File: src/rtl/frame_builder.sv
// frame_builder: transmit-side framer in the 80 MHz link domain.
// Each accepted 32-bit word goes out MSB first as a 48-bit frame:
// SYNC_BYTE, then 32 data bits, then the CRC-8 of the data bits.
// The bits use a valid/ready stream handshake.
// Optional macro FRAME_BUILDER_PREFETCH_EN adds a one-word holding register.
// With it, frames can run back to back with no idle cycle between them.
module frame_builder #(
  parameter logic [7:0] SYNC_BYTE  = 8'hA5,
  parameter logic [7:0] CRC_POLY   = 8'h07,
  parameter logic [7:0] CRC_INIT   = 8'h00,
  parameter int         FRAME_BITS = 48
) (
  input  logic        clk_link,
  input  logic        rst_n,
  input  logic        enable,
  input  logic [31:0] data_in,
  input  logic        data_valid,
  output logic        data_ready,
  output logic        bit_out,
  output logic        bit_valid,
  input  logic        bit_ready,
  output logic        busy,
  output logic [7:0]  frame_count
);

  // The counters and shift registers below are sized for a 48-bit frame only.
  generate
    if (FRAME_BITS != 48) begin : g_frame_bits_check
      $error("frame_builder: FRAME_BITS must be 48");
    end
  endgenerate

  typedef enum logic [1:0] {ST_IDLE, ST_SYNC, ST_DATA, ST_CRC} state_t;

  state_t      state_reg;
  logic [31:0] data_sh_reg;      // data word, shifted left as bits leave
  logic [7:0]  byte_sh_reg;      // sync byte or CRC byte, shifted left
  logic [7:0]  crc_reg;
  logic [4:0]  bit_cnt_reg;      // bit index within the current field
  logic        ready_en_reg;     // keeps data_ready low while reset is applied
  logic        bit_out_reg;
  logic        bit_valid_reg;
  logic        busy_reg;
  logic [7:0]  frame_count_reg;

  logic        xfer;
  logic        last_bit;
  logic        accept;
  logic        start_idle;
  logic        start_chain;
  logic        start_frame;
  logic [31:0] start_word;
  logic [7:0]  crc_next;

  // One serial CRC-8 step (non-reflected, MSB first).
  function automatic logic [7:0] crc_step(input logic [7:0] crc, input logic din);
    logic fb;
    fb = crc[7] ^ din;
    return {crc[6:0], 1'b0} ^ (fb ? CRC_POLY : 8'h00);
  endfunction

  assign xfer     = bit_valid_reg & bit_ready;
  assign last_bit = (state_reg == ST_CRC) && (bit_cnt_reg == 5'd7) && xfer;
  assign crc_next = crc_step(crc_reg, bit_out_reg);

`ifdef FRAME_BUILDER_PREFETCH_EN
  logic        hold_full_reg;
  logic [31:0] hold_data_reg;

  assign data_ready  = enable & ready_en_reg & ~hold_full_reg;
  assign accept      = data_valid & data_ready;
  // A held word always goes before a word offered directly.
  assign start_idle  = (state_reg == ST_IDLE) & (hold_full_reg | accept);
  assign start_chain = last_bit & hold_full_reg;
  assign start_word  = hold_full_reg ? hold_data_reg : data_in;

  // Holding register: filled by a word accepted mid-frame, drained at frame start.
  always_ff @(posedge clk_link or negedge rst_n) begin
    if (!rst_n) begin
      hold_full_reg <= 1'b0;
      hold_data_reg <= 32'h0;
    end else if (hold_full_reg && (start_idle || start_chain)) begin
      hold_full_reg <= 1'b0;
    end else if (accept && (state_reg != ST_IDLE)) begin
      hold_full_reg <= 1'b1;
      hold_data_reg <= data_in;
    end
  end
`else
  assign data_ready  = enable & ready_en_reg & (state_reg == ST_IDLE);
  assign accept      = data_valid & data_ready;
  assign start_idle  = accept;
  assign start_chain = 1'b0;
  assign start_word  = data_in;
`endif

  assign start_frame = start_idle | start_chain;

  // Framing FSM: loads a word, then walks through the sync, data and CRC fields.
  always_ff @(posedge clk_link or negedge rst_n) begin
    if (!rst_n) begin
      state_reg       <= ST_IDLE;
      data_sh_reg     <= 32'h0;
      byte_sh_reg     <= 8'h00;
      crc_reg         <= 8'h00;
      bit_cnt_reg     <= 5'd0;
      ready_en_reg    <= 1'b0;
      bit_out_reg     <= 1'b0;
      bit_valid_reg   <= 1'b0;
      busy_reg        <= 1'b0;
      frame_count_reg <= 8'h00;
    end else begin
      ready_en_reg <= 1'b1;
      if (last_bit) begin
        frame_count_reg <= frame_count_reg + 8'd1;
      end
      if (start_frame) begin
        data_sh_reg   <= start_word;
        byte_sh_reg   <= {SYNC_BYTE[6:0], 1'b0};
        crc_reg       <= CRC_INIT;
        bit_cnt_reg   <= 5'd0;
        bit_out_reg   <= SYNC_BYTE[7];
        bit_valid_reg <= 1'b1;
        busy_reg      <= 1'b1;
        state_reg     <= ST_SYNC;
      end else begin
        case (state_reg)
          ST_IDLE: begin
            bit_valid_reg <= 1'b0;
            busy_reg      <= 1'b0;
          end
          ST_SYNC: begin
            if (xfer) begin
              if (bit_cnt_reg == 5'd7) begin
                bit_cnt_reg <= 5'd0;
                bit_out_reg <= data_sh_reg[31];
                state_reg   <= ST_DATA;
              end else begin
                bit_cnt_reg <= bit_cnt_reg + 5'd1;
                bit_out_reg <= byte_sh_reg[7];
                byte_sh_reg <= {byte_sh_reg[6:0], 1'b0};
              end
            end
          end
          ST_DATA: begin
            if (xfer) begin
              crc_reg     <= crc_next;
              data_sh_reg <= {data_sh_reg[30:0], 1'b0};
              if (bit_cnt_reg == 5'd31) begin
                bit_cnt_reg <= 5'd0;
                bit_out_reg <= crc_next[7];
                byte_sh_reg <= {crc_next[6:0], 1'b0};
                state_reg   <= ST_CRC;
              end else begin
                bit_cnt_reg <= bit_cnt_reg + 5'd1;
                bit_out_reg <= data_sh_reg[30];
              end
            end
          end
          ST_CRC: begin
            if (xfer) begin
              if (bit_cnt_reg == 5'd7) begin
                bit_cnt_reg   <= 5'd0;
                bit_out_reg   <= 1'b0;
                bit_valid_reg <= 1'b0;
                busy_reg      <= 1'b0;
                state_reg     <= ST_IDLE;
              end else begin
                bit_cnt_reg <= bit_cnt_reg + 5'd1;
                bit_out_reg <= byte_sh_reg[7];
                byte_sh_reg <= {byte_sh_reg[6:0], 1'b0};
              end
            end
          end
          default: state_reg <= ST_IDLE;
        endcase
      end
    end
  end

  assign bit_out     = bit_out_reg;
  assign bit_valid   = bit_valid_reg;
  assign busy        = busy_reg;
  assign frame_count = frame_count_reg;

endmodule

File: config.mk
export PLATFORM = ihp-sg13g2
export DESIGN_NAME = frame_builder
export DESIGN_NICKNAME = d
export VERILOG_FILES = /design/src/rtl/frame_builder.sv
export SDC_FILE = /design/constraint.sdc
export NUM_CORES = 1
export LEC_CHECK = 0
export BUFFER_PORTS_ARGS = -buffer_cell sg13g2_buf_2
export CELL_PAD_IN_SITES_DETAIL_PLACEMENT = 1
export CELL_PAD_IN_SITES_GLOBAL_PLACEMENT = 2
export CORE_ASPECT_RATIO = 0.9
export CORE_UTILIZATION = 38
export CTS_CLUSTER_DIAMETER = 60
export DETAILED_ROUTE_END_ITERATION = 8
export GPL_ROUTABILITY_DRIVEN = 1
export PLACE_DENSITY = 0.9
export SYNTH_ARGS = -nofsm -noshare
export SYNTH_HDL_FRONTEND = slang
export SYNTH_SLANG_ARGS = --single-unit
File: constraint.sdc
create_clock -name clk_link -period 1.68 [get_ports clk_link]
set_input_delay 0.084 -clock clk_link [delete_from_list [all_inputs] [get_ports clk_link]]
set_output_delay 0.084 -clock clk_link [all_outputs]
set_load 0.05 [all_outputs]
# Yosys cells after proc, flatten, opt, wreduce, memory -nomap -nowiden
# Index checks and enable logic that the tools add are counted.
[op_classes]
reduce_logical = 15
n_eq_ne = 13
add_sub_neg = 2
bitwise_logic = 6
n_mux = 39
[ops]
columns = ["op", "n"]
rows = [
  ["two-way mux 32 bit", 3],
  ["two-way mux 8 bit", 8],
  ["two-way mux 5 bit", 5],
  ["!= test 3 bit (second input constant)", 6],
  ["case mux 8 bit (2 select lines)", 1],
  ["two-way mux 2 bit", 7],
  ["two-way mux 1 bit", 10],
  ["case mux 5 bit (2 select lines)", 1],
  ["adder 8 x 1 -> 8 bit (second input constant)", 1],
  ["XOR 8 x 3 -> 8 bit", 1],
  ["AND reduction 7 bit", 1],
  ["case mux 2 bit (3 select lines)", 1],
  ["AND reduction 3 bit", 2],
  ["nonzero test 3 bit", 2],
  ["adder 5 x 1 -> 5 bit (second input constant)", 1],
  ["equality test 5 x 3 -> 1 bit (second input constant)", 1],
  ["equality test 5 bit (second input constant)", 1],
  ["AND reduction 5 bit", 1],
  ["bitwise AND 1 bit", 4],
  ["equality test 2 bit (second input constant)", 2],
  ["AND reduction 4 bit", 1],
  ["nonzero test 2 bit", 2],
  ["nonzero test 4 bit", 1],
  ["two-way mux 3 bit", 1],
  ["other kinds (10)", 11],
]
[word_totals]
output_inout_bits = 12
in_bits = 37
ff_bits = 66
elab_cells = 84

# Depth between registers and ports, before layout
# Gate-level depths: netlist (run 1).
[logic_depth]
ltp_word = 7
ltp_mapped = 8
mapped_depth_nobuf = 5

# Worst setup path after synthesis (run 1)
# No wires, ideal clock.
[synth_path]
kind = "register -> register"
from = "reg, netlist name busy"
to = "reg frame_count_reg[4] (netlist: frame_count[4])"
setup_slack_ns = 0.440
path_stages_with_launch = 7
setup_ns = 0.130
required_ns = 1.550
path_buffers = 1
arrival_time_ns = 1.110
cell_sequence = "dfrbpq_1 nand3_1 nor4_2 and2_1 buf_2 nand4_1 xnor2_1"
[synth_rtl]
columns = ["item", "line_no", "source"]
rows = [
  ["end signal: assignment", "115", "frame_count_reg <= frame_count_reg + 8'd1;"],
  ["end: declaration", "44", "logic [7:0] frame_count_reg;"],
]

# Final worst setup path (run 1)
[layout_path]
from = "reg bit_cnt_reg[0]"
to = "reg byte_sh_reg[1]"
[layout_via]
elab_chain_cells = 3
elab_cells_between_ends = 5
cone_classes = "eq/ne (4); reduce/logical (1)"
[layout_rtl]
columns = ["item", "line_no", "source"]
rows = [
  ["start: declaration", "39", "logic [4:0] bit_cnt_reg;"],
  ["start signal: assignment", "139", "bit_cnt_reg <= bit_cnt_reg + 5'd1;"],
  ["start signal: assignment", "155", "bit_cnt_reg <= bit_cnt_reg + 5'd1;"],
  ["start signal: assignment", "169", "bit_cnt_reg <= bit_cnt_reg + 5'd1;"],
  ["equality test 5 x 3 -> 1 bit / equality test 5 bit (equally long branches)", "134, 162, 149", ""],
  ["!= test 3 bit (no line)", "--", ""],
  ["AND reduction 5 bit (no line) (*)", "--", ""],
  ["end signal: assignment", "141", "byte_sh_reg <= {byte_sh_reg[6:0], 1'b0};"],
  ["end signal: assignment", "152", "byte_sh_reg <= {crc_next[6:0], 1'b0};"],
  ["end signal: assignment", "171", "byte_sh_reg <= {byte_sh_reg[6:0], 1'b0};"],
  ["end: declaration", "37", "logic [7:0] byte_sh_reg;"],
]
# Mark *: on every way between the ends. The rest lies on a longest branch, timed or not.
# A chain may end at the register's enable or synchronous reset.

==> impl_metrics.env, run 1 <==
export IMPL_outcome="finished, violations left"
export IMPL_violations="max-fanout violations"
export IMPL_largest_reg_flops=32
export IMPL_cp_end_kind="register"
export IMPL_drv_fanout=1
export IMPL_antenna_found_initial=0
export IMPL_fp_dieArea_mm2=0.02486
export IMPL_dr_wl_metal4_um=121
export IMPL_synth_flop_cell="dfrbpq_1"
export IMPL_arrival_ns=1.69
export IMPL_drive_gt1_share_pct=16.10
export IMPL_grt_pass1_vias=2978
export IMPL_area_growth_pct=28.23
export IMPL_slowest_stage="a221oi_1"
export IMPL_cts_sinks=65
export IMPL_cts_buffer_depth=2
export IMPL_final_hold_violation_count=0
export IMPL_stdcell_area_mm2=0.007327
export IMPL_ir_drop_v=0.005022
export IMPL_worst_pin_slew_ns=0.4672
export IMPL_grt_setup_unrepaired="no"
export IMPL_critPathMaxFanout=8
export IMPL_place_port_buffers=48
export IMPL_drt_total_wl_um=11960
export IMPL_max_freq_mhz=678.7
export IMPL_drt_wirelength_per_cell_um=25.34
export IMPL_postCtsSetupRepairBufs=0
export IMPL_die_w_um=164.3
export IMPL_worstPathCellList="and3_1 -> nand3b_1 -> a221oi_1 -> buf_8 -> mux2_1"
export IMPL_maxCapViolations=0
export IMPL_via_per_inst=5.839
export IMPL_multi_input_area_mm2=0.002288
export IMPL_synthTopCellsByArea="dfrbpq_1, o21ai_1, and2_1"
export IMPL_cp_start_kind="register"
export IMPL_synthesis_nets=376
export IMPL_hpwlAfterDp_um=8629
export IMPL_ys_warn_count=1
export IMPL_ys_ff_latch=65
export IMPL_core_area_mm2=0.01459
export IMPL_cts_htree_levels=4
export IMPL_cts_tree="done"
export IMPL_tns_ns=0
export IMPL_ys_seq_area_share_pct=55.73
export IMPL_wl_metal3_um=5100
export IMPL_timing_hold_ws_ns=0.02509
export IMPL_synth_top_area_share_pct=55.73
export IMPL_max_slew_margin_pct=81.37
export IMPL_required_ns=1.89
export IMPL_root_buffer="buf_4"
export IMPL_clk_latency_ns=0.33
export IMPL_drc=0
export IMPL_p_leak_uw=0.4575
export IMPL_drtAntennaViolNets=0
export IMPL_boundaryPins=49
export IMPL_nWellTaps=0
export IMPL_layout_min_cycle_time_ns=1.473
export IMPL_grt_max_degree=17
export IMPL_synthesis_area_mm2=0.005714
export IMPL_grt_ovfl_total=0
export IMPL_wirelength_metal2_um=6740
export IMPL_hold_path_class="input pin to register"
export IMPL_slowest_delay_ns=0.44
export IMPL_finalSetupViolCount=0
export IMPL_first_pass_iters=4
export IMPL_grt_total_usage_pct=6.865
export IMPL_post_place_ws_ns=0.2193
export IMPL_n_fill_cell=978
export IMPL_powerDensity_mw_per_mm2=667.8
export IMPL_dp_cells=406
export IMPL_fin_worst_skew_ns=0.002821
export IMPL_grt_pass1_wl_um=19270
export IMPL_fp_dieH_um=151.3
export IMPL_antenna_cells=0
export IMPL_numCtsBuffers=17
export IMPL_netlist_instances=339
export IMPL_register_area_mm2=0.003184
export IMPL_synth_most_common_cell="dfrbpq_1"
export IMPL_place_area_mm2=0.006298
export IMPL_clkSlewWorstSetupHoldPaths_ns=0.03
export IMPL_yosysTopAreaCell="dfrbpq_1"
export IMPL_finalCritPeriodShare_pct=87.70
export IMPL_drt_iter0_drc=196
export IMPL_finalWorstSetupSlack_ns=0.2066
export IMPL_maxSlewViolCount=0
export IMPL_final_cell_count_no_fill=472
export IMPL_critPathKind="register to register"
export IMPL_synth_common_cells="dfrbpq_1, nand2_1, o21ai_1"
export IMPL_synthDistinctLibCells=29
export IMPL_syn_avg_cell_area_um2=16.85
export IMPL_num_vias=2756
export IMPL_gp_routability_congestion=0.4633
export IMPL_num_rows=30
export IMPL_final_net_count=496
export IMPL_start_util_pct=39.17
[placed cells by master (no fill, tap or decap), drive strengths merged, types with 4 or more instances in the layout]
master         n
and3           6
o21ai         48
nand2         48
dfrbpq        65
a21oi         37
nor2          12
nand3         13
a22oi          4
xnor2          9
inv           22
buf          107
dlygate4sd3   34
and2          39
nand4          4
[worst max-delay path: cells and delay by family, from the launching register on]
family	cells	cell delay, ns
AOI/OAI and AO/OA	1	0.44
buffers and inverters	1	0.19
DFF	1	0.23
muxes	1	0.16
and+or+nand+nor	2	0.33
[routing by layer]
metal	track usage [%]	vias to the layer above	share of wire (%)
Metal1	-	1462	-
Metal2	17.33	1263	56
Metal3	10.71	31	43
Metal4	0	0	1.0
Metal5	0	-	0
[metrics by stage]
| step | util (%) | power, uW |
|---|---|---|
| 4_1_cts | 50.22 | 4909 |
| 6_report | 50.22 | 4892 |
| 3_3_place_gp | 43.17 | 3609 |
| 3_5_place_dp | 43.17 | 3644 |
| 5_1_grt | 50.22 | 5132 |
| 2_1_floorplan | - | 3400 |
[final timing paths]
check	startpoint	to	slack [ns]	cells after the start
worst max-delay path	bit_cnt_reg[0]	byte_sh_reg[1]	0.21	5
worst min-delay path	bit_ready	state_reg[1]	0.03	4
worst max register to register	bit_cnt_reg[0]	byte_sh_reg[1]	0.21	5
worst min register to register	frame_count[7]	frame_count[7]	0.28	1
max in group asynchronous	rst_n	data_sh_reg[13]	0.79	4
min in group asynchronous	rst_n	crc_reg[7]	0.33	2
[cell type report]
cell class | count | share of cell area, %
flip-flops and latches | 65 | 43.46
clock inverters | 15 | 1.114
repair buffers | 124 | 18.23
inverters | 7 | 0.5201
multi-input cells | 243 | 31.23
clock buffers | 17 | 5.349
tie cells | 1 | 0.09906
[where the power goes]
| part | switching, uW | internal, uW |
|---|---|---|
| logic | 368 | 385 |
| registers | 192 | 2750 |
| clock network | 458 | 743 |
| total | 1020 | 3880 |
[cells by family after synthesis]
family,Yosys count,share of synthesized area (%)
and+or+nand+nor,133,20.36
AOI/OAI and AO/OA,95,15.69
DFF,65,55.73
buffers and inverters,30,4.097
xor gates and xnor gates,12,3.049
muxes,3,0.9527
other,1,0.1270
[what timing repair did]
action | in CTS | in global routing
hold buffers | 34 | 0
endpoints found under the hold margin | 35 | 0
endpoints found under the setup margin | 0 | 0
resized for setup | 0 | 0
(Power assumes the default switching activity.)
==> run 2: changes to the inputs <==
CORE_MARGIN = 25   (was default)
HOLD_SLACK_MARGIN = 0.12   (was default)
==> run 2 against run 1 <==
The flow still finishes with violations (max-fanout violations); sequential power barely moved; setup slack got worse by 0.041 ns; combinational power hardly changed.
==> impl_metrics.env, run 2 (synthesized netlist as in run 1, its figures left out) <==
export IMPL_outcome="finished, violations left"
export IMPL_violations="max-fanout violations"
export IMPL_num_rows=30
export IMPL_max_freq_mhz=660.2
export IMPL_tns_ns=0
export IMPL_cp_end_kind="register"
export IMPL_slowest_delay_ns=0.40
export IMPL_maxSlewViolCount=0
export IMPL_drv_fanout=1
export IMPL_boundaryPins=49
export IMPL_drtAntennaViolNets=0
export IMPL_postCtsSetupRepairBufs=0
export IMPL_finalCritPeriodShare_pct=90.16
export IMPL_drt_total_wl_um=12790
export IMPL_largest_reg_flops=32
export IMPL_post_cts_resized=0
export IMPL_clk_latency_ns=0.33
export IMPL_powerDensity_mw_per_mm2=668.7
export IMPL_finalSetupViolCount=0
export IMPL_cp_start_kind="register"
export IMPL_arrival_ns=1.73
export IMPL_cts_tree="done"
export IMPL_num_vias=2855
export IMPL_area_growth_pct=28.90
export IMPL_grt_setup_unrepaired="no"
export IMPL_layout_commonest_cell="dfrbpq_1"
export IMPL_critPathMaxFanout=8
export IMPL_drt_iter0_drc=133
export IMPL_first_pass_iters=4
export IMPL_cts_sinks=65
export IMPL_clkSlewWorstSetupHoldPaths_ns=0.04
export IMPL_dp_cells=411
export IMPL_drc=0
export IMPL_antenna_found_initial=0
export IMPL_drive_gt1_share_pct=14.61
export IMPL_die_w_um=179.3
export IMPL_final_net_count=503
export IMPL_fp_dieH_um=166.3
export IMPL_via_per_inst=5.960
export IMPL_slowest_stage="dlygate4sd3_1"
export IMPL_grt_total_usage_pct=6.019
export IMPL_most_common_layout_cells="dfrbpq_1, buf_2, nand2_1, o21ai_1, buf_1"
export IMPL_p_leak_uw=0.4484
export IMPL_maxCapViolations=0
export IMPL_fp_dieArea_mm2=0.02981
export IMPL_numCtsBuffers=17
export IMPL_fin_worst_skew_ns=0.005420
export IMPL_place_port_buffers=48
export IMPL_final_hold_violation_count=0
export IMPL_cts_htree_levels=4
export IMPL_drt_wirelength_per_cell_um=26.70
export IMPL_hpwlAfterDp_um=9119
export IMPL_worstPathCellList="nand2b_2 -> nor2_1 -> buf_1 -> buf_1 -> nor2_1 -> a221oi_1 -> dlygate4sd3_1"
export IMPL_worst_pin_slew_ns=0.4615
export IMPL_start_util_pct=39.17
export IMPL_critPathKind="register to register"
export IMPL_layout_min_cycle_time_ns=1.515
export IMPL_gp_routability_congestion=0.4824
export IMPL_nWellTaps=0
export IMPL_required_ns=1.90
export IMPL_final_cell_count_no_fill=479
export IMPL_grt_pass1_vias=3068
export IMPL_cts_buffer_depth=2
export IMPL_core_area_mm2=0.01459
export IMPL_grt_ovfl_total=0
export IMPL_finalPower_uw=4925
export IMPL_antenna_cells=0
export IMPL_grt_max_degree=17
export IMPL_ir_drop_v=0.006187
export IMPL_max_slew_margin_pct=81.59
export IMPL_grt_pass1_wl_um=20430
export IMPL_cts_hold_buf=36
export IMPL_root_buffer="buf_4"
export IMPL_hold_path_class="input pin to register"
## run 2: changes by cell type in the layout (fill, tap and decap cells not counted)
cell	before	now
buf_1	34	45
buf_2	53	49
dlygate4sd3_1	34	36
buf_4	3	2
buf_8	17	16
## run 2: per-layer routing
metal	track usage [%]	wire length, um	up-vias
Metal5	0	0	-
Metal4	0	292	0
Metal3	9.163	5449	55
Metal2	15.51	7050	1324
Metal1	-	-	1476
## run 2: worst max-delay path: cells and delay by family, from the launching register on
| kind | cells | cell delay [ns] |
|---|---|---|
| buffers and inverters | 3 | 0.74 |
| AND/OR/NAND/NOR | 3 | 0.34 |
| flip-flops | 1 | 0.25 |
| AO/OA/AOI/OAI | 1 | 0.08 |
## run 2: metrics by stage
stage          setup WS (ns)  util [%]  cell area [um2]  hold WS (ns)
2_1_floorplan         0.4404         -             5714        0.1655
3_3_place_gp          0.3342     43.21             6303        0.2445
3_5_place_dp          0.2151     43.21             6303        0.2492
4_1_cts               0.2109     50.49             7365        0.1743
5_1_grt              0.06962     50.49             7365        0.1858
6_report              0.1653     50.49             7365        0.1910
## run 2: area by class of cell
type	count	area, um2
Inverter	7	38.10
Timing Repair Buffer	131	1374
Fill cell	1002	7223
Sequential cell	65	3184
Multi-Input combinational cell	243	2288
Clock buffer	17	391.9
Clock inverter	15	81.65
Tie cell	1	7.258
## run 2: path summary, 6_finish.rpt
| check | endpoint | slack, ns | startpoint | cells past startpoint |
|---|---|---|---|---|
| worst min register to register | frame_count[7] | 0.28 | frame_count[7] | 1 |
| worst max-delay path | crc_reg[0] | 0.17 | state_reg[0] | 7 |
| min in group asynchronous | frame_count[1] | 0.36 | rst_n | 2 |
| max in group asynchronous | data_sh_reg[12] | 0.83 | rst_n | 4 |
| worst max register to register | crc_reg[0] | 0.17 | state_reg[0] | 7 |
| worst min-delay path | bit_cnt_reg[3] | 0.19 | enable | 4 |
## run 2: power by group
group,switching (uW),total [uW],internal [uW]
Clock,482,1230,744
Combinational,374,755,381
Sequential,197,2940,2750
